<file path="src/rtl/smbsb_pkg.sv">
// smbsb_pkg: shared types, sizes and helpers for the switch-box frame sequencer
package smbsb_pkg;
  typedef enum logic [1:0] {IDLE, ADDR, DATA, FIN} state_t;
  localparam int ADDR_BITS = 2;
  localparam int DATA_BITS = 4;
  localparam int NUM_PORTS = 4;
  localparam logic [1:0] ADDR_LAST = 2'(ADDR_BITS - 1);
  localparam logic [1:0] DATA_LAST = 2'(DATA_BITS - 1);
  function automatic logic [3:0] onehot4(input logic [1:0] a);
    return 4'b0001 << a;
  endfunction
endpackage

</file>
<file path="src/rtl/smbsb_frame_ctrl.sv">
// smbsb_frame_ctrl: parses start/address/data frames on serin and steers the switch box pb/lb selects
module smbsb_frame_ctrl
  import smbsb_pkg::*;
#(
  parameter logic IDLE_LEVEL = 1'b1
) (
  input  logic       clk,
  input  logic       rst,
  input  logic       serin,
  input  logic [3:0] port_en,
  output logic [3:0] pb,
  output logic [1:0] lb,
  output logic       busy,
  output logic       done,
  output logic       drop,
  output logic [1:0] dest
);
  state_t state, nxt;
  logic [1:0] addr, cnt;
  logic en_hit, start;
  assign start = serin == ~IDLE_LEVEL;
  always_ff @(posedge clk) begin
    if (rst) begin
      state  <= IDLE;
      addr   <= '0;
      cnt    <= '0;
      en_hit <= 1'b0;
      dest   <= '0;
    end else begin
      state <= nxt;
      if (state == ADDR) addr <= {addr[0], serin};
      cnt <= ((state == ADDR && cnt != ADDR_LAST) || (state == DATA && cnt != DATA_LAST)) ? cnt + 2'd1 : '0;
      // enable is frozen at the last address bit so mid-frame mask changes are ignored
      if (state == ADDR && cnt == ADDR_LAST) en_hit <= port_en[{addr[0], serin}];
      if (state == DATA && cnt == DATA_LAST) dest <= addr;
    end
  end
  always_comb begin
    nxt  = state;
    pb   = '0;
    lb   = '0;
    busy = 1'b0;
    done = 1'b0;
    drop = 1'b0;
    nxt  = state == ADDR ? (cnt == ADDR_LAST ? DATA : ADDR) :
           state == DATA ? (cnt == DATA_LAST ? FIN : DATA) :
           start ? ADDR : IDLE;
    busy = state == ADDR || state == DATA;
    pb   = (state == DATA && en_hit) ? onehot4(addr) : '0;
    lb   = state == DATA ? cnt : '0;
    done = state == FIN && en_hit;
    drop = state == FIN && !en_hit;
  end
endmodule

</file>
<file path="config.mk">
export PLATFORM = ihp-sg13g2
export DESIGN_NAME = smbsb_frame_ctrl
export DESIGN_NICKNAME = d
export VERILOG_FILES = /design/src/rtl/smbsb_pkg.sv /design/src/rtl/smbsb_frame_ctrl.sv
export SDC_FILE = /design/constraint.sdc
export NUM_CORES = 1
export LEC_CHECK = 0
export ABC_AREA = 1
export ABC_CLOCK_PERIOD_IN_PS = 800
export BUFFER_PORTS_ARGS = -buffer_cell sg13g2_buf_2
export CAP_MARGIN = 5
export CORE_AREA = 25 25 88 91
export CTS_CLUSTER_SIZE = 6
export DETAILED_ROUTE_END_ITERATION = 10
export DIE_AREA = 0 0 113 116
export HOLD_SLACK_MARGIN = 0.1
export SYNTH_ARGS = -nofsm -noshare
export SYNTH_HDL_FRONTEND = slang
export SYNTH_SLANG_ARGS = --single-unit
</file>
<file path="constraint.sdc">
create_clock -name clk -period 0.8 [get_ports clk]
set_input_delay 0.12 -clock clk [delete_from_list [all_inputs] [get_ports clk]]
set_output_delay 0.12 -clock clk [all_outputs]
set_load 0.03 [all_outputs]
</file>
Word-level counts from Yosys, hierarchy flattened

Cells that the tools add are included.
W data, S select, Z words.

Shifts and indexed selects: 1
Bitwise logic cells: 1
$add $sub $neg: 1
Mux-type cells: 9
Magnitude comparators: 1
Reduce and logical (&&, ||, !) cells: 11
Eq/ne operators: 7

Operators by type and width:

| kind                  | number |
|---|---|
| $mux W2               | 4 |
| $logic_and A1 B1 Y1   | 7 |
| $eq A2 B2 Y1 const B  | 3 |
| $eq A2 B1 Y1 const B  | 2 |
| $mux W4               | 1 |
| $shl A1 B2 Y4 const A | 1 |
| $lt A2 B3 Y1 const B  | 1 |
| $mux W1               | 3 |
| $add A2 B1 Y2 const B | 1 |
| $bmux W1 S2           | 1 |
| $logic_or A1 B1 Y1    | 2 |
| $ne A2 B1 Y1 const B  | 1 |
| $ne A2 B2 Y1 const B  | 1 |
| $reduce_or A2 Y1      | 1 |
| $logic_not A1 Y1      | 1 |
| $not A1 Y1            | 1 |

Output and inout port bits: 11
Logic and storage cells: 36
Input port bits: 7
Register bits after elaboration: 9

Depth between registers and ports, before layout

Gate-level depths: netlist of run 1.

Depth in word-level cells: 5
Gate-level depth with buffers: 6
Gate-level depth less buffers: 6

Worst setup path before layout of run 1

Ideal clock, no wire load.

Path kind: reg-to-output
Start point: register state[1]
End point: output pb[0]
Path buffers: 1
Setup slack: -0.126 ns
Data required time: 0.680 ns
Cell stages (with the launch flop): 4
Arrival time: 0.806 ns
Path through: dfrbpq_1 -> nand2_2 -> buf_8 -> nor4_1

Cells in the longest elaborated chain, start to end: 3

Ends and longest elaborated chain:

| item                   | line                   | source |
|---|---|---|
| start, declared        | smbsb_frame_ctrl.sv:18 | `state_t state, nxt;` |
| start signal, assigned | smbsb_frame_ctrl.sv:30 | `state <= nxt;` |
| $eq A2 B2 Y1           | smbsb_frame_ctrl.sv:49 | `pb = (state == DATA && en_hit) ? onehot4(addr) : '0;` |
| $logic_and A1 B1 Y1    | smbsb_frame_ctrl.sv:49 |  |
| $mux W4                | smbsb_frame_ctrl.sv:49 |  |
| end, declared          | smbsb_frame_ctrl.sv:11 | `output logic [3:0] pb,` |

No other way between the ends.

Final worst setup path of run 1

Start point: register state[0]
End point: output lb[1]

Cells in the longest elaborated chain, start to end: 2

Ends and longest elaborated chain:

| item          | line                   | source |
|---|---|---|
| $eq A2 B2 Y1  | smbsb_frame_ctrl.sv:50 | `lb = state == DATA ? cnt : '0;` |
| $mux W2       | smbsb_frame_ctrl.sv:50 |  |
| end, declared | smbsb_frame_ctrl.sv:12 | `output logic [1:0] lb,` |

No other way between the ends.

==> implementation parameters, run 1 <==
Parameter                              Value

Floorplan
  Initial standard-cell utilization of the core    23.7%
  Total number of placement rows    17
  Area inside the core boundary    4010 µm²
  Die Span Y    116 µm
  Number of well-tap cells placed    0
  Die Span X    113 µm
  Full die area    13100 µm²
  IO Pins    18

Power and ir drop
  IR drop worst, VDD    5590 µV
  Net Switching    203 µW
  Internal Power    789 µW
  Power per unit of standard cell area    647 nW/µm²
  Sequential share of power    65.7%
  Leakage dissipation    163 nW
  Combinational power share    15.9%
  Portion of total power attributed to the clock network    18.4%
  Post-route total power    993 µW
  Switching Fraction    20.5%

CTS
  CTS tree    built
  Maximum clock insertion buffer count    2
  Deepest level of the CTS H-tree    1
  TritonCTS Buffers    3
  Clock Latency Late Sink    0.16 ns
  CTS clk-pin slew, worst paths    0.06 ns
  CTS Sinks    9
  Root cell of the clock tree    sg13g2_buf_2

Critical path
  Critical R2R Launch    state[0]
  Most common cell type on the critical path    sg13g2_buf_2
  Endpoint of the worst register-to-register path    dest[1]
  Maximum cell stage delay along the critical path    0.21 ns
  R2R cell count    8
  Max stage delay cell, worst path    sg13g2_dfrbpq_2
  Reg2reg setup slack    -0.04 ns
  Worst-path fanout max    2
  Required arrival time at the worst endpoint    0.68 ns
  Crit path arrival time    0.80 ns
  Critical Path, Cell by Cell    inv_4 -> nand2_2 -> buf_2 -> buf_8 -> nor2b_1 -> buf_2
  Critical path start-end classification    register to output pin
  Startpoint type of the worst setup path    register
  Critical path endpoint category    output pin

Detailed routing
  WL per Instance    20.6 µm
  DRC violation total after the first TritonRoute iteration    16
  Drc violations    0
  WL final    2310 µm
  DRT antenna net count    0
  Via total after detailed routing    555
  DR vias/cell    4.96
  First-pass detailed-route iteration total    2

Final layout
  Post-route core utilization    38.2%
  Number of filler cells placed in the layout    270
  Most frequent cells in the layout    18 x sg13g2_buf_2, 9 x sg13g2_tiehi, 9 x sg13g2_buf_8, 9 x sg13g2_buf_1, 8 x sg13g2_nand2_1
  Count of inserted antenna diode cells    0
  Commonest non-fill, non-tap cell in the layout    sg13g2_buf_2
  Area delta synth->final    61.6%
  Ratio of cells with drive above 1 in the final layout    45.5%
  Register cell area after layout    446 µm²
  Total area of multi-input combinational cells    486 µm²
  Number of nets in the final layout    120

Yosys
  Post-synth cell types    17
  Sequential cell area fraction in the yosys report    46.5%
  Number of synthesized register bits    9
  Yosys warning count    1
  Mean instance size in the synthesized netlist    14.2 µm²
  Top cell type by total area after synthesis    sg13g2_dfrbpq_1
  Biggest area contributors in the synthesized netlist    sg13g2_dfrbpq_1 46%, sg13g2_nand2_1 6.9%, sg13g2_nor2_1 6.9%, sg13g2_a21oi_1 4.8%, sg13g2_inv_1 4.6%
  Post-synth top area share    46.5%
  Post-synthesis instance area    949 µm²
  Post-Synthesis Cells    67

STA
  Worst Clk Skew    0.000711 ns
  Final number of hold-violating endpoints    0
  Transition time at the pin with the least slew margin    0.133 ns
  Max-fanout violation count    0
  Relative slew slack    94.7%
  Time the worst path needs with I/O delays and setup    0.919 ns
  Setup WS post-layout    -0.119 ns
  Count of final max-slew check failures    0
  Final setup viols    16
  RSZ-0062 raised after global routing    true
  WHS    0.179 ns
  Tcrit/Tclk final    115%
  Maximum operating frequency    1.09 GHz

Hold path
  Min-Delay Path Class    input pin to register
  Hold path startpoint    serin
  Number of cells on the worst hold path    3
  Worst Hold Endpoint    addr[0]

GRT
  Global Route Usage Sum    2.47%
  Largest net degree at the start of global routing    8
  Via count of the first global-routing pass    573
  GR Overflow Total    0
  Initial antenna violation count    0
  First-pass GRT wire length    3610 µm

Place
  Setup slack after placement    0.00919 ns
  Post-detail-place hpwl    1670 µm
  Global placement routability congestion    0.516
  Number of I/O port buffers    17

Run
  MaxCap Viol Count    0

Outcome
  Status    finished, violations left
  Violations in the final reports    setup timing
[metal layers]
| metal | vias to the layer above | track usage, % | wire [µm] |
|---|---|---|---|
| Metal5 | - | 0 | 0 |
| Metal4 | 0 | 0 | 9 |
| Metal3 | 4 | 3.89 | 934 |
| Metal2 | 247 | 6.19 | 1370 |
| Metal1 | 304 | - | - |
[registers in the layout, indices dropped and copies added (netlist names)]
register	cells
addr	2
cnt	2
dest	2
state	2
en_hit	1
[cells by family (layout without fill, tap and decap cells)]
| family | Yosys count | after routing | synth area share (%) |
|---|---|---|---|
| buffers and inverters | 11 | 48 | 9.37 |
| xor gates and xnor gates | 1 | 1 | 1.53 |
| AOI/OAI and AO/OA | 8 | 8 | 7.65 |
| and+or+nand+nor | 37 | 37 | 34.2 |
| DFF | 9 | 9 | 46.5 |
| other | 1 | 9 | 0.765 |
[how the worst max path moves through the flow]
stage / startpoint / endpoint / slack [ns] / cells after the start
floorplan: state[1] / pb[0] / -0.13 / 3
global placement: state[1] / pb[3] / 0.03 / 3
detailed placement: state[1] / pb[3] / 0.009 / 3
CTS: state[0] / lb[1] / -0.11 / 6
global route: state[0] / pb[2] / -0.17 / 5
finish: state[0] / lb[1] / -0.12 / 6
[critical path, delay by kind of cell (launching register included)]
kind          cells  cell delay [ns]
buf+inv           4             0.32
flops             1             0.21
simple gates      2             0.11
[final cells by class]
cell class	instances	area share [%]
inverters	10	4.73
multi-input cells	46	31.7
clock inverters	1	0.355
repair buffers	34	28.0
tie cells	9	4.26
flip-flops and latches	9	29.1
clock buffers	3	1.78
[cell usage after synthesis]
cell type and number:
sg13g2_nor2_1 9, sg13g2_xnor2_1 1, sg13g2_nor4_1 4, sg13g2_nor3_1 4, sg13g2_inv_4 2, sg13g2_inv_1 8, sg13g2_nor2b_1 1, sg13g2_nor2b_2 1
sg13g2_o21ai_1 3, sg13g2_nand2_1 9, sg13g2_buf_8 1, sg13g2_nor2_2 3, sg13g2_dfrbpq_1 9, sg13g2_a21oi_1 5, sg13g2_nand2_2 3, sg13g2_nand3_1 3
sg13g2_tiehi 1
[power by group through the flow]
stage                     combinational [mW]  clock (mW)  sequential [mW]
final                                  0.158       0.183            0.652
after CTS                              0.128       0.192            0.651
after floorplan                       0.0653           0            0.655
after global routing                   0.172       0.209            0.653
after global placement                0.0948           0            0.657
after detailed placement              0.0972           0            0.657
[what timing repair did]
action | CTS | global route
setup endpoints to repair | 9 | 14
resized for setup | 20 | 14
pin swaps | 3 | 9
setup buffers | 8 | 6
cloned | 0 | 0
hold buffers | 1 | 0
hold endpoints to repair | 2 | 0
[through the flow]
stage          TNS, ns  cell area [µm²]  instances
6_report         -1.00             1530        112
5_1_grt          -1.80             1530        112
4_1_cts         -0.897             1420        108
3_5_place_dp         0             1170         95
3_3_place_gp         0             1170         95
2_1_floorplan   -0.502             1010         75
(Power assumes the default switching activity.)
==> run 2, diff against run 1 <==
==> constraint.sdc (replaced) <==
create_clock -name clk -period 0.8 [get_ports clk]
set_input_delay 0.08 -clock clk [delete_from_list [all_inputs] [get_ports clk]]
set_output_delay 0.08 -clock clk [all_outputs]
set_load 0.03 [all_outputs]
==> implementation parameters, run 2 (synthesis gave the netlist of run 1 again) <==
Parameter                              Value

Floorplan
  Number of well-tap cells placed    0
  Die Span X    113 µm
  Full die area    13100 µm²
  IO Pins    18
  Total number of placement rows    17
  Die Span Y    116 µm
  Area inside the core boundary    4010 µm²
  Initial standard-cell utilization of the core    23.7%

Detailed routing
  WL final    2300 µm
  WL per Instance    21.9 µm
  DRT antenna net count    0
  Drc violations    0
  First-pass detailed-route iteration total    4
  DR vias/cell    5.02
  DRC violation total after the first TritonRoute iteration    19
  Via total after detailed routing    527

Power and ir drop
  Leakage dissipation    167 nW
  Post-route total power    981 µW
  Power per unit of standard cell area    679 nW/µm²
  IR drop worst, VDD    5960 µV

Hold path
  Min-Delay Path Class    input pin to register

STA
  Count of final max-slew check failures    0
  Tcrit/Tclk final    113%
  Maximum operating frequency    1.11 GHz
  RSZ-0062 raised after global routing    true
  Final number of hold-violating endpoints    0
  Relative slew slack    94.6%
  Time the worst path needs with I/O delays and setup    0.904 ns
  Setup WS post-layout    -0.104 ns
  Transition time at the pin with the least slew margin    0.134 ns
  Worst Clk Skew    0.00192 ns
  Max-fanout violation count    0
  Final setup viols    13

Critical path
  Required arrival time at the worst endpoint    0.72 ns
  Worst-path fanout max    6
  Critical path start-end classification    register to output pin
  Startpoint type of the worst setup path    register
  Critical path endpoint category    output pin
  Reg2reg setup slack    -0.06 ns
  Crit path arrival time    0.82 ns

Final layout
  Area delta synth->final    52.4%
  Post-route insts no fill    105
  Count of inserted antenna diode cells    0
  Most frequent cells in the layout    16 x sg13g2_buf_2, 9 x sg13g2_tiehi, 8 x sg13g2_inv_1, 8 x sg13g2_nand2_1
  Final standard cell area without fillers    1450 µm²
  Number of filler cells placed in the layout    272
  Ratio of cells with drive above 1 in the final layout    44.8%
  Commonest non-fill, non-tap cell in the layout    sg13g2_buf_2
  Number of nets in the final layout    113

Place
  Post-detail-place hpwl    1680 µm
  Global placement routability congestion    0.509
  Dpl cell area    1150 µm²
  Number of I/O port buffers    17
  # placed instances    93

CTS
  Deepest level of the CTS H-tree    1
  Maximum clock insertion buffer count    2
  Root cell of the clock tree    sg13g2_buf_2
  TritonCTS Buffers    3
  CTS clk-pin slew, worst paths    0.06 ns
  CTS tree    built
  Clock Latency Late Sink    0.16 ns
  CTS Sinks    9

GRT
  Via count of the first global-routing pass    538
  Initial antenna violation count    0
  Largest net degree at the start of global routing    7
  GR Overflow Total    0
  Global Route Usage Sum    2.50%
  First-pass GRT wire length    3530 µm

Run
  MaxCap Viol Count    0

Outcome
  Violations in the final reports    setup timing
  Status    finished, violations left
-- run 2: cell count changes in the layout (fill, tap and decap cells not counted) --
cell	before	now
sg13g2_buf_4	0	1
sg13g2_nor2b_2	1	2
sg13g2_buf_1	9	5
sg13g2_nor2b_1	1	0
sg13g2_a21oi_2	1	0
sg13g2_a21oi_1	4	5
sg13g2_inv_4	3	2
sg13g2_buf_8	9	7
sg13g2_inv_1	7	8
sg13g2_buf_2	18	16
-- run 2: metrics by stage --
step           setup WS [ns]  hold WS, ns  setup TNS [ns]  utilization, %
6_report              -0.104        0.138          -0.678            36.1
5_1_grt               -0.161        0.139           -1.53            36.1
4_1_cts              -0.0752        0.133          -0.422            33.4
3_5_place_dp          0.0455        0.234               0            28.8
3_3_place_gp          0.0809        0.232               0            28.8
2_1_floorplan        -0.0856        0.133          -0.342               -
-- run 2: path summary, 6_finish.rpt --
path                            endpoint  cells after the start     start
worst max-delay path               pb[1]                      4  state[0]
worst min-delay path             addr[0]                      3     serin
worst max register to register   dest[1]                      6  state[0]
worst min register to register    cnt[0]                      1    cnt[0]
-- run 2: worst max-delay path, stage by stage, from the launching register on --
cell	delay, ns
sg13g2_dfrbpq_2	0.21
sg13g2_inv_4	0.03
sg13g2_nand2_2	0.12
sg13g2_nor4_2	0.14
sg13g2_buf_2	0.16
-- run 2: cell type report --
cell class                 count  area (µm²)  area share (%)
multi-input combinational     46         484            33.5
sequential                     9         446            30.9
timing repair buffer          27         350            24.2
inverter                      10        67.1            4.64
tie                            9        65.3            4.52
clock buffer                   3        27.2            1.88
clock inverter                 1        5.44           0.376
-- run 2: timing repair --
| action | 4_1_cts | 5_1_grt |
|---|---|---|
| setup buffers | 7 | 0 |
| setup endpoints to repair | 8 | 16 |
| resized for setup | 12 | 15 |
| cloned | 0 | 0 |
| pin swaps | 1 | 2 |
| hold endpoints to repair | 4 | 0 |
| hold buffers | 1 | 0 |
-- run 2: routing by layer --
metal	vias to the layer above	global-route usage, %	wire length (µm)
Metal2	233	6.33	1350
Metal1	288	-	-
Metal5	-	0	0
Metal3	6	3.89	931
Metal4	0	0	18
-- run 2: report_power, final --
group | internal, mW | total (mW) | switching (mW)
clock | 0.0785 | 0.186 | 0.108
sequential | 0.636 | 0.650 | 0.0145
combinational | 0.0645 | 0.145 | 0.0802
==> run 3, diff against run 2 <==
--- a/config.mk
+++ b/config.mk
@@ -6,11 +6,11 @@
 export NUM_CORES = 1
 export LEC_CHECK = 0
 export ABC_AREA = 1
-export ABC_CLOCK_PERIOD_IN_PS = 800
+export ABC_CLOCK_PERIOD_IN_PS = 910
 export BUFFER_PORTS_ARGS = -buffer_cell sg13g2_buf_2
 export CAP_MARGIN = 5
 export CORE_AREA = 25 25 88 91
-export CTS_CLUSTER_SIZE = 6
+export CTS_CLUSTER_SIZE = 5
 export DETAILED_ROUTE_END_ITERATION = 10
 export DIE_AREA = 0 0 113 116
 export HOLD_SLACK_MARGIN = 0.1
==> constraint.sdc (replaced) <==
create_clock -name clk -period 0.91 [get_ports clk]
set_input_delay 0.091 -clock clk [delete_from_list [all_inputs] [get_ports clk]]
set_output_delay 0.091 -clock clk [all_outputs]
set_load 0.03 [all_outputs]
==> implementation parameters, run 3 (synthesis gave the netlist of run 1 again) <==
Parameter                              Value

Outcome
  Status    completed

Final layout
  Area delta synth->final    35.6%
  Ratio of cells with drive above 1 in the final layout    40.0%
  Count of inserted antenna diode cells    0
  Number of filler cells placed in the layout    292
  Number of nets in the final layout    108
  Commonest non-fill, non-tap cell in the layout    sg13g2_buf_2
  Most frequent cells in the layout    21 x sg13g2_buf_2, 9 x sg13g2_nand2_1, 9 x sg13g2_nor2_1, 9 x sg13g2_tiehi, 7 x sg13g2_inv_1

STA
  Relative slew slack    95.0%
  Final number of hold-violating endpoints    0
  Max-fanout violation count    0
  Time the worst path needs with I/O delays and setup    0.891 ns
  Maximum operating frequency    1.12 GHz
  Count of final max-slew check failures    0
  Transition time at the pin with the least slew margin    0.125 ns
  Final sum of negative setup slack    0 ns
  Final setup viols    0
  Tcrit/Tclk final    98.0%
  RSZ-0062 raised after global routing    true
  Worst Clk Skew    0.000618 ns

Hold path
  Min-Delay Path Class    input pin to register

CTS
  CTS tree    built
  Deepest level of the CTS H-tree    1
  Clock Latency Late Sink    0.16 ns
  Maximum clock insertion buffer count    2
  Root cell of the clock tree    sg13g2_buf_2
  TritonCTS Buffers    3
  CTS Sinks    9
  CTS clk-pin slew, worst paths    0.06 ns

Detailed routing
  WL final    2030 µm
  DR vias/cell    4.83
  DRT antenna net count    0
  Via total after detailed routing    483
  First-pass detailed-route iteration total    2
  WL per Instance    20.3 µm
  Drc violations    0
  DRC violation total after the first TritonRoute iteration    11

Place
  Global placement routability congestion    0.511
  Number of I/O port buffers    17
  Post-detail-place hpwl    1630 µm

Power and ir drop
  Power per unit of standard cell area    645 nW/µm²
  Post-route total power    830 µW
  Leakage dissipation    171 nW
  IR drop worst, VDD    3350 µV

Critical path
  Critical path start-end classification    register to output pin
  Required arrival time at the worst endpoint    0.82 ns
  Critical path endpoint category    output pin
  Startpoint type of the worst setup path    register
  Crit path arrival time    0.80 ns
  Worst-path fanout max    6

GRT
  First-pass GRT wire length    3180 µm
  Via count of the first global-routing pass    512
  GR Overflow Total    0
  Initial antenna violation count    0
  Largest net degree at the start of global routing    8
  Global Route Usage Sum    2.22%

Floorplan
  Full die area    13100 µm²
  Die Span X    113 µm
  Total number of placement rows    17
  Number of well-tap cells placed    0
  Area inside the core boundary    4010 µm²
  Initial standard-cell utilization of the core    23.7%
  IO Pins    18
  Die Span Y    116 µm

Run
  MaxCap Viol Count    0
run 3: changes by cell type in the layout (fill, tap and decap cells not counted), moves of 2 or more:
cell / previous run / this run
sg13g2_nor3_2: 2 / 0
sg13g2_nor2_2: 5 / 3
sg13g2_buf_2: 16 / 21
sg13g2_nor2_1: 7 / 9
sg13g2_buf_1: 5 / 2
sg13g2_nor3_1: 2 / 4
sg13g2_buf_8: 7 / 1
run 3: cell type report:
cell class / count / area [µm²] / share of cell area (%)
Clock inverter: 1 / 5.44 / 0.423
Inverter: 10 / 68.9 / 5.36
Tie cell: 9 / 65.3 / 5.08
Multi-Input combinational cell: 46 / 455 / 35.4
Timing Repair Buffer: 22 / 218 / 16.9
Sequential cell: 9 / 446 / 34.7
Clock buffer: 3 / 27.2 / 2.12
run 3: worst max-delay path, stage by stage, from the launching register on:
cell and delay (ns):
sg13g2_dfrbpq_2 0.20, sg13g2_inv_4 0.03, sg13g2_nand2_2 0.07, sg13g2_buf_8 0.10
sg13g2_nor4_2 0.09, sg13g2_buf_2 0.15
run 3: timing repair:
action,CTS,global route
pin swaps,1,1
setup buffers,1,2
resized for setup,3,8
endpoints found under the setup margin,7,7
endpoints found under the hold margin,4,0
hold buffers,1,0
run 3: path summary, 6_finish.rpt:
path                               start  endpoint  slack (ns)  cells after the start
worst max-delay path            state[0]     pb[2]        0.02                      5
worst min-delay path               serin   addr[0]        0.15                      3
worst min register to register   dest[1]   dest[1]        0.32                      2
worst max register to register  state[0]    cnt[1]        0.13                      7
run 3: routing by layer:
layer   global-route usage [%]  vias to the layer above  wire, µm
Metal1                       -                      279         -
Metal2                    5.13                      202      1090
Metal3                    3.86                        2       926
Metal4                       0                        0        17
Metal5                       0                        -         0
run 3: power breakdown:
| part | switching (mW) | internal (mW) |
|---|---|---|
| registers | 0.0151 | 0.559 |
| clock network | 0.0940 | 0.0690 |
| logic | 0.0575 | 0.0350 |
| total | 0.167 | 0.663 |
run 3: stage by stage:
| stage | hold WS, ns | utilization (%) | worst slack (ns) | instances | instance area, µm² |
|---|---|---|---|---|---|
| after CTS | 0.150 | 30.3 | -0.0195 | 98 | 1210 |
| final | 0.151 | 32.1 | 0.0187 | 100 | 1290 |
| after global routing | 0.157 | 32.1 | -0.0594 | 100 | 1290 |
| after floorplan | 0.144 | - | 0.0134 | 75 | 1010 |
| after global placement | 0.242 | 28.6 | 0.160 | 92 | 1140 |
| after detailed placement | 0.246 | 28.6 | 0.0947 | 92 | 1140 |
